[config.mk]
export PLATFORM = asap7
export DESIGN_NAME = lsu_wb_flat
export DESIGN_NICKNAME = d
export VERILOG_FILES = /design/src/rtl/lsu_wb_if.sv /design/src/rtl/lsu_wb.sv /design/src/flat_wrapper.sv
export SDC_FILE = /design/constraint.sdc
export NUM_CORES = 1
export LEC_CHECK = 0
export ABC_CLOCK_PERIOD_IN_PS = 430
export BUFFER_PORTS_ARGS = -buffer_cell BUFx2_ASAP7_75t_R
export CAP_MARGIN = 10
export CELL_PAD_IN_SITES_DETAIL_PLACEMENT = 2
export CELL_PAD_IN_SITES_GLOBAL_PLACEMENT = 2
export CORE_MARGIN = 2.5
export CORE_UTILIZATION = 25
export CORNER = WC
export DETAILED_ROUTE_END_ITERATION = 8
export GPL_TIMING_DRIVEN = 0
export PLACE_DENSITY_LB_ADDON = 0.1
export REMOVE_ABC_BUFFERS = 1
export SLEW_MARGIN = 20
export SYNTH_ARGS = -nofsm -noshare
export SYNTH_HDL_FRONTEND = slang
export SYNTH_SLANG_ARGS = --single-unit
[constraint.sdc]
# times in ps, capacitances in fF
create_clock -name clk -period 430 [get_ports clk]
set_input_delay 64.5 -clock clk [delete_from_list [all_inputs] [get_ports clk]]
set_output_delay 64.5 -clock clk [all_outputs]
set_load 5 [all_outputs]
[src/rtl/lsu_wb_if.sv]
// Bundles the execute-side request, data-memory bus and write-back/fault outputs of lsu_wb.
// No logic inside. The block itself takes the slave view; the environment takes the master view.
// Both request and memory command use valid/ready handshakes.
interface lsu_wb_if #(
  parameter int XLEN   = 32,
  parameter int REG_AW = 5
);
  logic              req_valid;
  logic              req_ready;
  logic              req_we;
  logic [2:0]        req_funct3;
  logic [XLEN-1:0]   req_addr;
  logic [XLEN-1:0]   req_wdata;
  logic [REG_AW-1:0] req_rd;

  logic              mem_valid;
  logic              mem_ready;
  logic              mem_we;
  logic [XLEN-1:0]   mem_addr;
  logic [XLEN-1:0]   mem_wdata;
  logic [XLEN/8-1:0] mem_wstrb;
  logic              mem_rvalid;
  logic [XLEN-1:0]   mem_rdata;

  logic [REG_AW-1:0] rd_addr;
  logic [XLEN-1:0]   rd_data;
  logic              rd_web;
  logic              fault_valid;
  logic [1:0]        fault_cause;
  logic              busy;

  modport slave (
    input  req_valid, req_we, req_funct3, req_addr, req_wdata, req_rd,
    input  mem_ready, mem_rvalid, mem_rdata,
    output req_ready, mem_valid, mem_we, mem_addr, mem_wdata, mem_wstrb,
    output rd_addr, rd_data, rd_web, fault_valid, fault_cause, busy
  );

  modport master (
    output req_valid, req_we, req_funct3, req_addr, req_wdata, req_rd,
    output mem_ready, mem_rvalid, mem_rdata,
    input  req_ready, mem_valid, mem_we, mem_addr, mem_wdata, mem_wstrb,
    input  rd_addr, rd_data, rd_web, fault_valid, fault_cause, busy
  );
endinterface

[src/rtl/lsu_wb.sv]
// Load/store unit: one access in flight, byte-lane store formatting, load align/extend, one-cycle write-back.
// Best case: load write-back 3 cycles after accept, store done 2 cycles after accept; faults pulse 1 cycle after.
// req_ready only in IDLE; ISSUE holds the command until mem_ready; ISSUE+WAIT abandoned after TIMEOUT cycles.
module lsu_wb #(
  parameter int XLEN    = 32,
  parameter int REG_AW  = 5,
  parameter int TIMEOUT = 255
) (
  input logic     clk,
  input logic     rst,
  lsu_wb_if.slave bus
);

  typedef enum logic [1:0] {S_IDLE, S_ISSUE, S_WAIT, S_WB} state_t;

  localparam int CW = $clog2(TIMEOUT + 2);
  localparam logic [CW-1:0] TO_LIM = CW'(TIMEOUT);

  state_t            state;
  logic [CW-1:0]     cnt;
  logic              we_q;
  logic [2:0]        f3_q;
  logic [1:0]        off_q;
  logic [REG_AW-1:0] rd_q;
  logic [XLEN-1:0]   result_q;

  logic              mem_valid_q;
  logic              mem_we_q;
  logic [XLEN-1:0]   mem_addr_q;
  logic [XLEN-1:0]   mem_wdata_q;
  logic [3:0]        mem_wstrb_q;
  logic              rd_web_q;
  logic              fault_valid_q;
  logic [1:0]        fault_cause_q;

  logic              f3_legal;
  logic              misal;
  logic [1:0]        acc_cause;
  logic [3:0]        acc_strb;
  logic [XLEN-1:0]   acc_wdata;
  logic [7:0]        lane_b;
  logic [15:0]       lane_h;
  logic [XLEN-1:0]   load_val;
  logic [CW-1:0]     cnt_nxt;
  logic              expired;

  // Classify the offered request (illegal width beats misalignment) and pre-format its store lanes
  always_comb begin
    f3_legal  = 1'b0;
    misal     = 1'b0;
    acc_cause = 2'b00;
    acc_strb  = 4'b0000;
    acc_wdata = '0;
    if (bus.req_we) begin
      f3_legal = bus.req_funct3 inside {3'b000, 3'b001, 3'b010};
    end else begin
      f3_legal = bus.req_funct3 inside {3'b000, 3'b001, 3'b010, 3'b100, 3'b101};
    end
    case (bus.req_funct3[1:0])
      2'b01:   misal = bus.req_addr[0];
      2'b10:   misal = |bus.req_addr[1:0];
      default: misal = 1'b0;
    endcase
    if (!f3_legal) begin
      acc_cause = 2'b10;
    end else if (misal) begin
      acc_cause = 2'b01;
    end
    if (bus.req_we) begin
      case (bus.req_funct3[1:0])
        2'b00: begin
          acc_strb  = 4'b0001 << bus.req_addr[1:0];
          acc_wdata = {4{bus.req_wdata[7:0]}};
        end
        2'b01: begin
          acc_strb  = 4'b0011 << bus.req_addr[1:0];
          acc_wdata = {2{bus.req_wdata[15:0]}};
        end
        default: begin
          acc_strb  = 4'b1111;
          acc_wdata = bus.req_wdata;
        end
      endcase
    end
  end

  // Select the addressed byte/halfword of the returned word and sign- or zero-extend it
  always_comb begin
    case (off_q)
      2'd0:    lane_b = bus.mem_rdata[7:0];
      2'd1:    lane_b = bus.mem_rdata[15:8];
      2'd2:    lane_b = bus.mem_rdata[23:16];
      default: lane_b = bus.mem_rdata[31:24];
    endcase
    lane_h = off_q[1] ? bus.mem_rdata[31:16] : bus.mem_rdata[15:0];
    case (f3_q)
      3'b000:  load_val = {{24{lane_b[7]}}, lane_b};
      3'b001:  load_val = {{16{lane_h[15]}}, lane_h};
      3'b100:  load_val = {24'b0, lane_b};
      3'b101:  load_val = {16'b0, lane_h};
      default: load_val = bus.mem_rdata;
    endcase
    cnt_nxt = cnt + CW'(1);
    expired = (cnt_nxt >= TO_LIM);
  end

  // Access sequencer: accept, issue, wait for data, write back; all outputs registered
  always_ff @(posedge clk) begin
    if (!rst) begin
      state         <= S_IDLE;
      cnt           <= '0;
      we_q          <= 1'b0;
      f3_q          <= 3'b000;
      off_q         <= 2'b00;
      rd_q          <= '0;
      result_q      <= '0;
      mem_valid_q   <= 1'b0;
      mem_we_q      <= 1'b0;
      mem_addr_q    <= '0;
      mem_wdata_q   <= '0;
      mem_wstrb_q   <= 4'b0000;
      rd_web_q      <= 1'b0;
      fault_valid_q <= 1'b0;
      fault_cause_q <= 2'b00;
    end else begin
      rd_web_q      <= 1'b0;
      fault_valid_q <= 1'b0;
      fault_cause_q <= 2'b00;
      case (state)
        S_IDLE: begin
          if (bus.req_valid) begin
            if (acc_cause != 2'b00) begin
              fault_valid_q <= 1'b1;
              fault_cause_q <= acc_cause;
            end else begin
              we_q        <= bus.req_we;
              f3_q        <= bus.req_funct3;
              off_q       <= bus.req_addr[1:0];
              rd_q        <= bus.req_rd;
              cnt         <= '0;
              mem_valid_q <= 1'b1;
              mem_we_q    <= bus.req_we;
              mem_addr_q  <= {bus.req_addr[XLEN-1:2], 2'b00};
              mem_wdata_q <= acc_wdata;
              mem_wstrb_q <= acc_strb;
              state       <= S_ISSUE;
            end
          end
        end
        S_ISSUE: begin
          // A handshake on the last allowed cycle still wins: memory has taken the command
          if (bus.mem_ready) begin
            mem_valid_q <= 1'b0;
            cnt         <= cnt_nxt;
            state       <= we_q ? S_IDLE : S_WAIT;
          end else if (expired) begin
            mem_valid_q   <= 1'b0;
            fault_valid_q <= 1'b1;
            fault_cause_q <= 2'b11;
            state         <= S_IDLE;
          end else begin
            cnt <= cnt_nxt;
          end
        end
        S_WAIT: begin
          if (bus.mem_rvalid) begin
            result_q <= load_val;
            rd_web_q <= (rd_q != '0);
            state    <= S_WB;
          end else if (expired) begin
            fault_valid_q <= 1'b1;
            fault_cause_q <= 2'b11;
            state         <= S_IDLE;
          end else begin
            cnt <= cnt_nxt;
          end
        end
        default: begin
          state <= S_IDLE;
        end
      endcase
    end
  end

  assign bus.req_ready   = (state == S_IDLE);
  assign bus.busy        = (state != S_IDLE);
  assign bus.mem_valid   = mem_valid_q;
  assign bus.mem_we      = mem_we_q;
  assign bus.mem_addr    = mem_addr_q;
  assign bus.mem_wdata   = mem_wdata_q;
  assign bus.mem_wstrb   = mem_wstrb_q;
  assign bus.rd_addr     = rd_q;
  assign bus.rd_data     = result_q;
  assign bus.rd_web      = rd_web_q;
  assign bus.fault_valid = fault_valid_q;
  assign bus.fault_cause = fault_cause_q;

endmodule

[src/flat_wrapper.sv]
// flat-port wrapper written by rule: the top's interface ports become plain ports
module lsu_wb_flat 
#(
  parameter int XLEN    = 32,
  parameter int REG_AW  = 5,
  parameter int TIMEOUT = 255
)
  (clk, rst, bus_req_valid, bus_req_we, bus_req_funct3, bus_req_addr, bus_req_wdata, bus_req_rd, bus_mem_ready, bus_mem_rvalid, bus_mem_rdata, bus_req_ready, bus_mem_valid, bus_mem_we, bus_mem_addr, bus_mem_wdata, bus_mem_wstrb, bus_rd_addr, bus_rd_data, bus_rd_web, bus_fault_valid, bus_fault_cause, bus_busy);
  lsu_wb_if #(.XLEN(XLEN), .REG_AW(REG_AW)) bus_i ();
  input logic clk;
  input logic rst;
  input wire logic [$bits(bus_i.req_valid)-1:0] bus_req_valid;
  input wire logic [$bits(bus_i.req_we)-1:0] bus_req_we;
  input wire logic [$bits(bus_i.req_funct3)-1:0] bus_req_funct3;
  input wire logic [$bits(bus_i.req_addr)-1:0] bus_req_addr;
  input wire logic [$bits(bus_i.req_wdata)-1:0] bus_req_wdata;
  input wire logic [$bits(bus_i.req_rd)-1:0] bus_req_rd;
  input wire logic [$bits(bus_i.mem_ready)-1:0] bus_mem_ready;
  input wire logic [$bits(bus_i.mem_rvalid)-1:0] bus_mem_rvalid;
  input wire logic [$bits(bus_i.mem_rdata)-1:0] bus_mem_rdata;
  output wire logic [$bits(bus_i.req_ready)-1:0] bus_req_ready;
  output wire logic [$bits(bus_i.mem_valid)-1:0] bus_mem_valid;
  output wire logic [$bits(bus_i.mem_we)-1:0] bus_mem_we;
  output wire logic [$bits(bus_i.mem_addr)-1:0] bus_mem_addr;
  output wire logic [$bits(bus_i.mem_wdata)-1:0] bus_mem_wdata;
  output wire logic [$bits(bus_i.mem_wstrb)-1:0] bus_mem_wstrb;
  output wire logic [$bits(bus_i.rd_addr)-1:0] bus_rd_addr;
  output wire logic [$bits(bus_i.rd_data)-1:0] bus_rd_data;
  output wire logic [$bits(bus_i.rd_web)-1:0] bus_rd_web;
  output wire logic [$bits(bus_i.fault_valid)-1:0] bus_fault_valid;
  output wire logic [$bits(bus_i.fault_cause)-1:0] bus_fault_cause;
  output wire logic [$bits(bus_i.busy)-1:0] bus_busy;
  assign bus_i.req_valid = bus_req_valid;
  assign bus_i.req_we = bus_req_we;
  assign bus_i.req_funct3 = bus_req_funct3;
  assign bus_i.req_addr = bus_req_addr;
  assign bus_i.req_wdata = bus_req_wdata;
  assign bus_i.req_rd = bus_req_rd;
  assign bus_i.mem_ready = bus_mem_ready;
  assign bus_i.mem_rvalid = bus_mem_rvalid;
  assign bus_i.mem_rdata = bus_mem_rdata;
  assign bus_req_ready = bus_i.req_ready;
  assign bus_mem_valid = bus_i.mem_valid;
  assign bus_mem_we = bus_i.mem_we;
  assign bus_mem_addr = bus_i.mem_addr;
  assign bus_mem_wdata = bus_i.mem_wdata;
  assign bus_mem_wstrb = bus_i.mem_wstrb;
  assign bus_rd_addr = bus_i.rd_addr;
  assign bus_rd_data = bus_i.rd_data;
  assign bus_rd_web = bus_i.rd_web;
  assign bus_fault_valid = bus_i.fault_valid;
  assign bus_fault_cause = bus_i.fault_cause;
  assign bus_busy = bus_i.busy;
  lsu_wb #(.XLEN(XLEN), .REG_AW(REG_AW), .TIMEOUT(TIMEOUT)) u_core (.clk(clk), .rst(rst), .bus(bus_i));
endmodule
Word level (Yosys, flattened, before mapping)

Cells that the tools add are included.

Bits in registers: 125
Output and inout port bits: 113
Word-level logic and storage cells: 96

Add/subtract/negate cells: 1
Order comparisons: 1
Equal/unequal tests: 17
Shift operators: 2
Multiplexer cells: 41
Bitwise logic cells: 1
Reductions and logical operators: 19

Operator list:

| kind                                                                                | number |
|---|---|
| 32-bit case mux with 4 select lines                                                 | 1 |
| 32-bit case mux with 2 select lines                                                 | 1 |
| 9-bit 2-to-1 mux                                                                    | 5 |
| 32-bit 2-to-1 mux                                                                   | 1 |
| 9-bit case mux with 3 select lines                                                  | 1 |
| 2-bit 2-to-1 mux                                                                    | 12 |
| 8-bit case mux with 3 select lines                                                  | 1 |
| 16-bit 2-to-1 mux                                                                   | 1 |
| 3-bit equality test, second input constant                                          | 4 |
| 2-bit case mux with 3 select lines                                                  | 2 |
| 1-bit 2-to-1 mux                                                                    | 11 |
| 5-bit nonzero test                                                                  | 2 |
| 9-bit by 1-bit adder with 9-bit output, second input constant                       | 1 |
| 9-bit by 8-bit greater-or-equal comparator with 1-bit output, second input constant | 1 |
| 4-bit case mux with 2 select lines                                                  | 1 |
| 4-bit AND reduction                                                                 | 2 |
| 2-bit by 1-bit equality test with 1-bit output, second input constant               | 3 |
| 2-bit equality test, second input constant                                          | 3 |
| 3-bit by 1-bit equality test with 1-bit output, second input constant               | 2 |
| 2-bit zero test                                                                     | 3 |
| 3-bit zero test                                                                     | 2 |
| 2-bit != test, second input constant                                                | 3 |
| 3-bit AND reduction                                                                 | 2 |
| 2-bit nonzero test                                                                  | 3 |
| other kinds (11)                                                                    | 14 |

Depth between registers and ports, before layout

Gate-level depths: netlist (run 1).

Word-level depth: 8
Depth in mapped cells: 8
Mapped depth without buffers: 5

Worst setup path before layout (run 1)

Ideal clock, no wire load.

Kind: register -> register
From: register u_core.state[0]
To: register u_core.cnt[2]
Library setup time: 29.1 ps
Arrival time: 409.6 ps
Data required time: 400.9 ps
Slack: -8.7 ps
Cell stages (with the launch flop): 8
Cell sequence: DFFHQNx1 BUFx3 NAND2x1 INVx1 AO221x1 OA21x2 BUFx6f OA31x2

Word-level cells in the longest chain between the ends: 3

Ends and longest elaborated chain:

| element                                                              | RTL line           | source |
|---|---|---|
| start: declaration                                                   | lsu_wb.sv:19       | `state_t state;` |
| start signal: assignment                                             | lsu_wb.sv:155      | `state <= we_q ? S_IDLE : S_WAIT;` |
| 2-bit zero test (*)                                                  | --                 |  |
| named net bus_req_ready                                              | flat_wrapper.sv:21 | `output wire logic [$bits(bus_i.req_ready)-1:0] bus_req_ready;` |
| 2-bit != test (no line) / 3-bit nonzero test (equally long branches) | --                 |  |
| 4-bit AND reduction (no line)                                        | --                 |  |
| end signal: assignment                                               | lsu_wb.sv:154      | `cnt <= cnt_nxt;` |
| end signal: assignment                                               | lsu_wb.sv:162      | `cnt <= cnt_nxt;` |
| end signal: assignment                                               | lsu_wb.sv:175      | `cnt <= cnt_nxt;` |
| end: declaration                                                     | lsu_wb.sv:20       | `logic [CW-1:0] cnt;` |

Mark *: on every way through the listed nets, which the timed path passes. The rest lies on a longest branch.
A chain may end at the register's enable or synchronous reset.

Worst setup path in the final report (run 1)

From: register u_core.state[1]
To: register u_core.cnt[6]

Word-level cells in the longest chain between the ends: 3

Ends and longest elaborated chain:

| element                                                              | RTL line      | source |
|---|---|---|
| 2-bit equality test, or another cell as far along                    | lsu_wb.sv:129 | `case (state)` |
| 2-bit != test (no line) / 3-bit nonzero test (equally long branches) | --            |  |
| 4-bit AND reduction (no line)                                        | --            |  |

Parallel ways exist; a longest one is shown, timed or not.

==> impl_metrics.tcl, run 1 <==
set metrics [dict create \
    synth_most_common_cell "INVx1" \
    drive_gt1_share_pct 61.1 \
    finalHoldViolCount 0 \
    path_clk_slew_ps 23 \
    cts_max_level 4 \
    cp-end-kind "flop" \
    finalSetupViolations 0 \
    cpPeakStageDelay_ps 108 \
    startpoint_type "flop" \
    cts_made_buffers 17 \
    status "finished, final reports clean" \
    cts_tree "built" \
    initial_utilization_pct 25.5 \
    wl_per_cell_um 2.69 \
    grt_usage_pct 6.68 \
    grt_max_degree 46 \
    slowest_stage "DFFHQNx2" \
    fp.dieW_um 25.6 \
    worst-path-max-fanout 6 \
    overflow 0 \
    fin_util_pct 33.3 \
    synthArstFlopShare_pct 0 \
    path_cells "BUFx6f > BUFx6f > BUFx6f > AND3x4 > OR3x2 > BUFx6f > AO31x2 > OA31x2" \
    tns_ps 0 \
    netlist_instances 896 \
    final_nets 1281 \
    relSlewSlack_pct 30.5 \
    syn_area_per_cell_um2 0.118 \
    cts.sinks 125 \
    stdcell_area_um2 139 \
    critical_path_arrival_ps 551 \
    fin_crit_sh_pct 99.4 \
    syn_area_um2 106 \
    portBuffers 220 \
    critPathBufInv 4 \
    first_global_vias 8841 \
    dr_total_vias 8682 \
    placed_area_um2 120 \
    clock_path_buffers 2 \
    ys_ff_latch 125 \
    irDropWorstVdd_uv 2500 \
    drtIter0Drc 131 \
    worst_hold_slack_ps 16.1 \
    dieHeight_um 25.6 \
    n_antenna_cell 0 \
    synth_top_area_share_pct 34.4 \
    cp_common_cell "BUFx6f" \
    max_freq_mhz 2340 \
    synthTopCellsByCount "141 x INVx1, 125 x BUFx2, 125 x DFFHQNx1, 114 x AO21x1, 86 x OA211x2" \
    required_ps 553 \
    postRouteWirelength_um 3590 \
    area_delta_synth_final_pct 30.7 \
    core.rowCount 75 \
    yosysSeqAreaShare_pct 34.4 \
    synth.area.top_cells "DFFHQNx1 34%, OA211x2 9.5%, AO21x1 9.4%" \
    ios 223 \
    worst_pin_slew_ps 222 \
    criticalPathCategory "flop to flop" \
    p_leak_nw 1970 \
    skew_ps 7.30 \
    clockRootBuffer "BUFx4" \
    rsz0062_at_grt "yes" \
    place.gp.congestion 0.512 \
    yosys.area.top_type "DFFHQNx1" \
    die-area_um2 655 \
    drc 0 \
    holdCritPathClass "primary input to flop" \
    dpl.cell_count 1156 \
    core-area_um2 416 \
    grt_pass1_wl_um 5260 \
    synth_ff_type "DFFHQNx1" \
    antenna_left 0 \
    drv_cap 0 \
    p_per_area_nw_per_um2 6070 \
    viasPerCell 6.51 \
    finalNonFillerCells 1334 \
    final_max_slew_viol_count 0 \
    clk_latency_ps 132 \
    fin_crit_ps 428 \
    synth_cell_types 30 \
    firstDrtPassIters 4 \
    dpl.hpwl_um 2660 \
    crit_family "buffers and inverters" \
    ys_warn_count 1 \
]
[layout by cell type (no fill, tap or decap), types with 2 or more instances in the layout]
master and count:
AND2x2 78, AND3x1 20, AND3x4 2, AO21x1 114, AO221x1 6, AO22x1 3
AO31x2 6, AOI21x1 8, AOI221x1 9, AOI22x1 2, BUFx10 20, BUFx12f 3
BUFx16f 2, BUFx2 355, BUFx24 3, BUFx3 6, BUFx4f 8, BUFx6f 23
DFFHQNx1 121, DFFHQNx2 4, INVx1 136, INVx2 4, INVx3 4, NAND2x1 12
NAND2x2 4, NOR2x1 5, NOR3x1 2, OA211x2 86, OA21x2 72, OA31x2 22
OAI21x1 4, OR2x2 15, OR3x1 9, OR4x1 4, TIELOx1 2
[worst reg2reg max path: cells and delay by family (launching register included)]
kind	cells	stage delay, ps
flip-flops	1	108
AO/OA/AOI/OAI	2	69
AND/OR/NAND/NOR	2	110
buffers and inverters	4	132
[worst paths after layout]
| path | from | to | slack, ps | depth (start not counted) |
|---|---|---|---|---|
| max | u_core.state[1] | u_core.cnt[6] | 2 | 8 |
| min | bus_mem_rvalid | u_core.bus.rd_data[15] | 16 | 4 |
| max reg2reg | u_core.state[1] | u_core.cnt[6] | 2 | 8 |
| min reg2reg | u_core.bus.rd_data[13] | u_core.bus.rd_data[13] | 90 | 1 |
[report_power, final]
part | internal [mW] | switching [mW]
Combinational | 0.0972 | 0.0952
Clock | 0.227 | 0.122
Sequential | 0.292 | 0.00614
Total | 0.617 | 0.223
[area by class of cell]
type	instances	area [µm²]
well taps	150	4.37
repair buffers	395	32.1
inverters	141	6.25
clock inverters	4	0.321
tie cells	2	0.0875
flip-flops and latches	125	36.5
multi-input cells	489	53.0
clock buffers	28	5.88
fillers	2508	277
[cells by family (layout without fill, tap and decap cells)]
kind of cell,Yosys count,in the layout,share of synthesized area [%]
AO/OA/AOI/OAI,334,334,36.5
flip-flops,125,125,34.4
other,1,2,0.0413
AND/OR/NAND/NOR,155,155,13.1
buffers and inverters,281,568,16.0
[sequential cells by signal, indices dropped and copies added, names as in the netlist, 2 cells and up]
| signal | cells |
|---|---|
| u_core.bus.mem_addr | 30 |
| u_core.f3_q | 3 |
| u_core.off_q | 2 |
| u_core.bus.fault_cause | 2 |
| u_core.bus.rd_addr | 5 |
| u_core.bus.mem_wstrb | 4 |
| u_core.state | 2 |
| u_core.cnt | 9 |
| u_core.bus.rd_data | 32 |
| u_core.bus.mem_wdata | 32 |
[repair_timing]
action,in CTS,in global routing
pin swaps,7,5
setup endpoints to repair,117,43
hold buffers,109,6
setup buffers,30,4
resized for setup,28,15
endpoints found under the hold margin,70,6
[stage by stage]
stage	worst slack (ps)	total power, mW
after global placement	-472	0.471
final	2.44	0.841
after detailed placement	-177	0.481
after CTS	-1.86	0.852
after floorplan	-198	0.417
after global routing	-7.80	0.874
[metal layers]
metal	global-route usage, %	routed length [µm]	vias up	share of wire, %
M1	-	-	3496	-
M2	12.9	1350	4668	38
M3	12.3	1580	372	44
M4	4.83	429	146	12
M5	3.09	232	0	6.5
M6	0	0	0	0
M7	0	0	-	0
Note: power is estimated with default switching activity, not from simulation.
==> run 2, diff against run 1 <==
--- a/config.mk
+++ b/config.mk
@@ -16,7 +16,6 @@
 export DETAILED_ROUTE_END_ITERATION = 8
 export GPL_TIMING_DRIVEN = 0
 export PLACE_DENSITY_LB_ADDON = 0.1
-export REMOVE_ABC_BUFFERS = 1
 export SLEW_MARGIN = 20
 export SYNTH_ARGS = -nofsm -noshare
 export SYNTH_HDL_FRONTEND = slang
==> run 2 against run 1 <==
Compared with the run above:
- combinational power barely moved
- clock skew grew 1.2 ps
- first-iteration DRC count grew 16%
- routed wire length rose by 9.3%
- clock power increased by 12%
- via count increased by 3.4%
- design area rose by 1.4%
- cell count is 3.8% higher
- power rose by 5.1%
- critical endpoint unchanged
==> impl_metrics.tcl, run 2 (synthesized netlist as in run 1, its figures left out) <==
set metrics [dict create \
    path_cells "OR4x1 > NOR3x1 > OR3x1 > BUFx6f > AND3x1 > OA31x2" \
    fin_crit_ps 415 \
    antenna_left 0 \
    r2r-start "u_core.cnt[5]" \
    path_clk_slew_ps 23 \
    drive_gt1_share_pct 61.9 \
    cts.sinks 125 \
    critPathLaunch "u_core.cnt[5]" \
    cts_made_buffers 17 \
    core-area_um2 416 \
    fin_crit_sh_pct 96.5 \
    startpoint_type "flop" \
    final_nets 1332 \
    ff2ff_path_depth 6 \
    first_global_vias 8905 \
    skew_ps 8.51 \
    drc 0 \
    rsz0062_at_grt "yes" \
    status "finished, final reports clean" \
    firstDrtPassIters 4 \
    cp_num_cells 6 \
    core.rowCount 75 \
    dpl.hpwl_um 3080 \
    final_max_slew_viol_count 0 \
    grt_max_degree 17 \
    clock_path_buffers 2 \
    die-area_um2 655 \
    cp-endpoint "u_core.cnt[6]" \
    irDropWorstVdd_uv 3610 \
    cts_max_level 4 \
    drv_cap 0 \
    finalHoldViolCount 0 \
    layout_commonest_cell "BUFx2" \
    worst_pin_slew_ps 124 \
    required_ps 542 \
    drtIter0Drc 152 \
    clockRootBuffer "BUFx4" \
    viasPerCell 6.48 \
    place.gp.congestion 0.532 \
    grt_usage_pct 7.25 \
    max_freq_mhz 2410 \
    portBuffers 218 \
    crit_family "simple AND/OR/NAND/NOR gates" \
    fp.dieW_um 25.6 \
    layout_common_cells "423 x BUFx2, 138 x INVx1, 125 x DFFHQNx1, 114 x AO21x1, 86 x OA211x2" \
    relSlewSlack_pct 61.2 \
    wl_per_cell_um 2.83 \
    p_leak_nw 2030 \
    cts_tree "built" \
    cp-end-kind "flop" \
    criticalPathCategory "flop to flop" \
    slowest_stage "DFFHQNx1" \
    holdCritPathClass "primary input to flop" \
    overflow 0 \
    r2r_end "u_core.cnt[6]" \
    critical_path_arrival_ps 527 \
    critPathBufInv 1 \
    p_per_area_nw_per_um2 6300 \
    reg2reg_slack_ps 15 \
    cpPeakStageDelay_ps 89 \
    n_antenna_cell 0 \
    worst-path-max-fanout 10 \
    worst_hold_slack_ps 20.4 \
    dieHeight_um 25.6 \
    grt_pass1_wl_um 5580 \
    power_mw 0.885 \
    postRouteWirelength_um 3920 \
    ios 223 \
    clk_latency_ps 134 \
    initial_utilization_pct 25.5 \
    finalSetupViolations 0 \
    area_delta_synth_final_pct 32.5 \
    dr_total_vias 8973 \
]
run 2: power breakdown:
part	switching, mW	internal, mW	total [mW]
clock	0.120	0.270	0.391
sequential	0.00526	0.292	0.298
combinational	0.0992	0.0953	0.196
run 2: worst register-to-register path, stage by stage (launching register included):
cell	delay, ps
DFFHQNx1	89
OR4x1	85
NOR3x1	42
OR3x1	53
BUFx6f	44
AND3x1	44
OA31x2	39
run 2: through the flow:
step	cells	utilization, %	setup WS [ps]	area (µm²)	setup TNS [ps]
6_report	1385	33.8	14.9	140	0
4_1_cts	1377	33.6	0.144	140	0
3_5_place_dp	1265	30.4	-42.7	126	-2161
3_3_place_gp	1265	30.4	-42.5	126	-2076
2_1_floorplan	897	-	1.35	106	0
5_1_grt	1385	33.8	-3.93	140	-6.74
run 2: final cells by class:
type,count,area [µm²]
inverter,141,6.21
clock inverter,1,0.0729
tie,2,0.0875
buffer,140,11.2
multi-input combinational,489,52.7
clock buffer,31,7.00
tap,150,4.37
sequential,125,36.5
timing repair buffer,306,22.4
fill,2516,275
run 2: worst min-delay path by stage:
stage,start,end,slack [ps],cells past startpoint
2_1_floorplan,bus_mem_rdata[10],u_core.bus.rd_data[10],81,2
3_5_place_dp,u_core.bus.rd_data[8],u_core.bus.rd_data[8],90,1
4_1_cts,bus_req_addr[0],u_core.off_q[0],2,3
3_3_place_gp,u_core.bus.rd_data[8],u_core.bus.rd_data[8],90,1
6_report,bus_req_funct3[2],u_core.f3_q[2],20,3
5_1_grt,bus_req_funct3[2],u_core.f3_q[2],3,3
run 2: layer usage:
layer	vias to the layer above	wire [µm]	GRT usage [%]
M1	3598	-	-
M2	4844	1550	14.4
M3	368	1740	13.6
M6	0	0	0
M7	-	0	0
M4	163	341	3.94
M5	0	298	3.81
run 2: what timing repair did:
item,CTS,global route
resized for setup,15,7
setup buffers,5,6
endpoints found under the hold margin,69,2
pin swaps,3,3
setup endpoints to repair,77,71
hold buffers,75,2
==> run 3, diff against run 2 <==
--- a/config.mk
+++ b/config.mk
@@ -10,6 +10,7 @@
 export CAP_MARGIN = 10
 export CELL_PAD_IN_SITES_DETAIL_PLACEMENT = 2
 export CELL_PAD_IN_SITES_GLOBAL_PLACEMENT = 2
+export CORE_ASPECT_RATIO = 1.5
 export CORE_MARGIN = 2.5
 export CORE_UTILIZATION = 25
 export CORNER = WC
==> run 3 against run 2 <==
Compared with the run above:
- combinational power down 5%
- setup slack worse by 7.5 ps
- clock skew up 0.084 ps
- design area down 2.8%
- non-clock buffer count down 74
- via count down 4.3%
- power down 0.40%
- critical endpoint is now u_core.cnt[0]
- largest cell class unchanged
==> impl_metrics.tcl, run 3 (synthesized netlist as in run 1, its figures left out) <==
set metrics [dict create \
    viasPerCell 6.38 \
    irDropWorstVdd_uv 2600 \
    worst_pin_slew_ps 148 \
    path_clk_slew_ps 19 \
    criticalPathCategory "flop to flop" \
    grt_usage_pct 7.12 \
    drv_cap 0 \
    ios 223 \
    wl_m3_um 1930 \
    n_antenna_cell 0 \
    portBuffers 218 \
    clk_latency_ps 115 \
    wl_m2_um 1370 \
    m4_length_um 423 \
    cts.sinks 125 \
    required_ps 536 \
    final_nets 1258 \
    dieHeight_um 30.2 \
    wl_per_cell_um 2.92 \
    final_max_slew_viol_count 0 \
    max_freq_mhz 2370 \
    die-area_um2 659 \
    place.gp.congestion 0.530 \
    p_leak_nw 1970 \
    critPathBufInv 1 \
    overflow 0 \
    worst_hold_slack_ps 18.2 \
    status "finished, final reports clean" \
    layout_common_cells "344 x BUFx2, 138 x INVx1, 125 x DFFHQNx1, 114 x AO21x1, 86 x OA211x2" \
    worst-path-max-fanout 5 \
    postRouteWirelength_um 3930 \
    finalNonFillerCells 1345 \
    slowest_stage "DFFHQNx1" \
    dpl.cell_count 1299 \
    startpoint_type "flop" \
    grtUsagem3_pct 14.9 \
    first_global_vias 8650 \
    p_per_area_nw_per_um2 6450 \
    cts_tree "built" \
    drtIter0Drc 109 \
    busiest_layer "M3" \
    clockRootBuffer "BUFx8" \
    drive_gt1_share_pct 59.5 \
    cts_made_buffers 17 \
    antenna_left 0 \
    cp-end-kind "flop" \
    skew_ps 8.59 \
    grt_util_m4_pct 4.35 \
    cpPeakStageDelay_ps 93 \
    crit_family "simple AND/OR/NAND/NOR gates" \
    fin_crit_sh_pct 98.3 \
    tns_ps 0 \
    clock_path_buffers 2 \
    fp.dieW_um 21.8 \
    grt_max_degree 17 \
    layout_commonest_cell "BUFx2" \
    core.rowCount 92 \
    power_mw 0.881 \
    grtUsagem2_pct 12.7 \
    drc 0 \
    finalHoldViolCount 0 \
    area_delta_synth_final_pct 28.8 \
    dpl.hpwl_um 3200 \
    fillers 2480 \
    relSlewSlack_pct 53.7 \
    core-area_um2 416 \
    path_cells "OR4x1 > OA21x2 > OR3x2 > AO21x1 > OA211x2 > BUFx6f" \
    dr_total_vias 8583 \
    grt_pass1_wl_um 5600 \
    fin_crit_ps 423 \
    critical_path_arrival_ps 529 \
    initial_utilization_pct 25.5 \
    cts_max_level 4 \
    firstDrtPassIters 4 \
    holdCritPathClass "primary input to flop" \
    finalSetupViolations 0 \
]
## run 3: cell type report
class	count	area (µm²)	share of cell area [%]
clock buffers	19	5.95	4.36
plain buffers	140	11.3	8.25
well taps	184	5.37	3.93
multi-input cells	489	52.7	38.6
repair buffers	232	17.0	12.5
clock inverters	13	1.47	1.08
inverters	141	6.21	4.55
tie cells	2	0.0875	0.0641
flip-flops and latches	125	36.5	26.7
## run 3: metrics by stage
stage                     worst slack, ps  instance area (µm²)  util [%]
after floorplan                      1.35                  106         -
after global placement              -49.5                  127      30.6
after detailed placement            -50.8                  127      30.6
after CTS                           -1.12                  136      32.6
after global routing               -0.172                  137      32.8
final                                7.33                  137      32.8
## run 3: routing by layer
layer  part of all wire [%]  vias to the layer above
M1                        -                     3450
M2                       35                     4667
M3                       49                      339
M4                       11                      125
M5                      5.3                        2
M6                    0.076                        0
M7                        0                        -
## run 3: where the power goes
group / switching (mW) / leakage (nW) / internal (mW)
logic: 0.0964 / 1490 / 0.0883
registers: 0.00529 / 325 / 0.293
clock network: 0.148 / 152 / 0.248
total: 0.250 / 1970 / 0.629
## run 3: timing repair
item                                    CTS  global route
resized for setup                        15            14
cloned                                    0             1
hold endpoints to repair                  2             0
setup buffers                             5             6
hold buffers                              2             0
endpoints found under the setup margin   84            83
pin swaps                                 3             4
## run 3: worst reg2reg max path, stage by stage, from the launching register on
cell and delay, ps:
DFFHQNx1 93, OR4x1 81, OA21x2 51, OR3x2 69, AO21x1 40, OA211x2 54
BUFx6f 27
## run 3: worst paths after layout
kind / endpoint / slack (ps) / startpoint / depth (start not counted)
worst min-delay path: u_core.bus.mem_wdata[3] / 18 / bus_req_wdata[3] / 3
worst min register to register: u_core.bus.rd_data[13] / 90 / u_core.bus.rd_data[13] / 1
worst max register to register: u_core.cnt[0] / 7 / u_core.cnt[2] / 6
worst max-delay path: u_core.cnt[0] / 7 / u_core.cnt[2] / 6
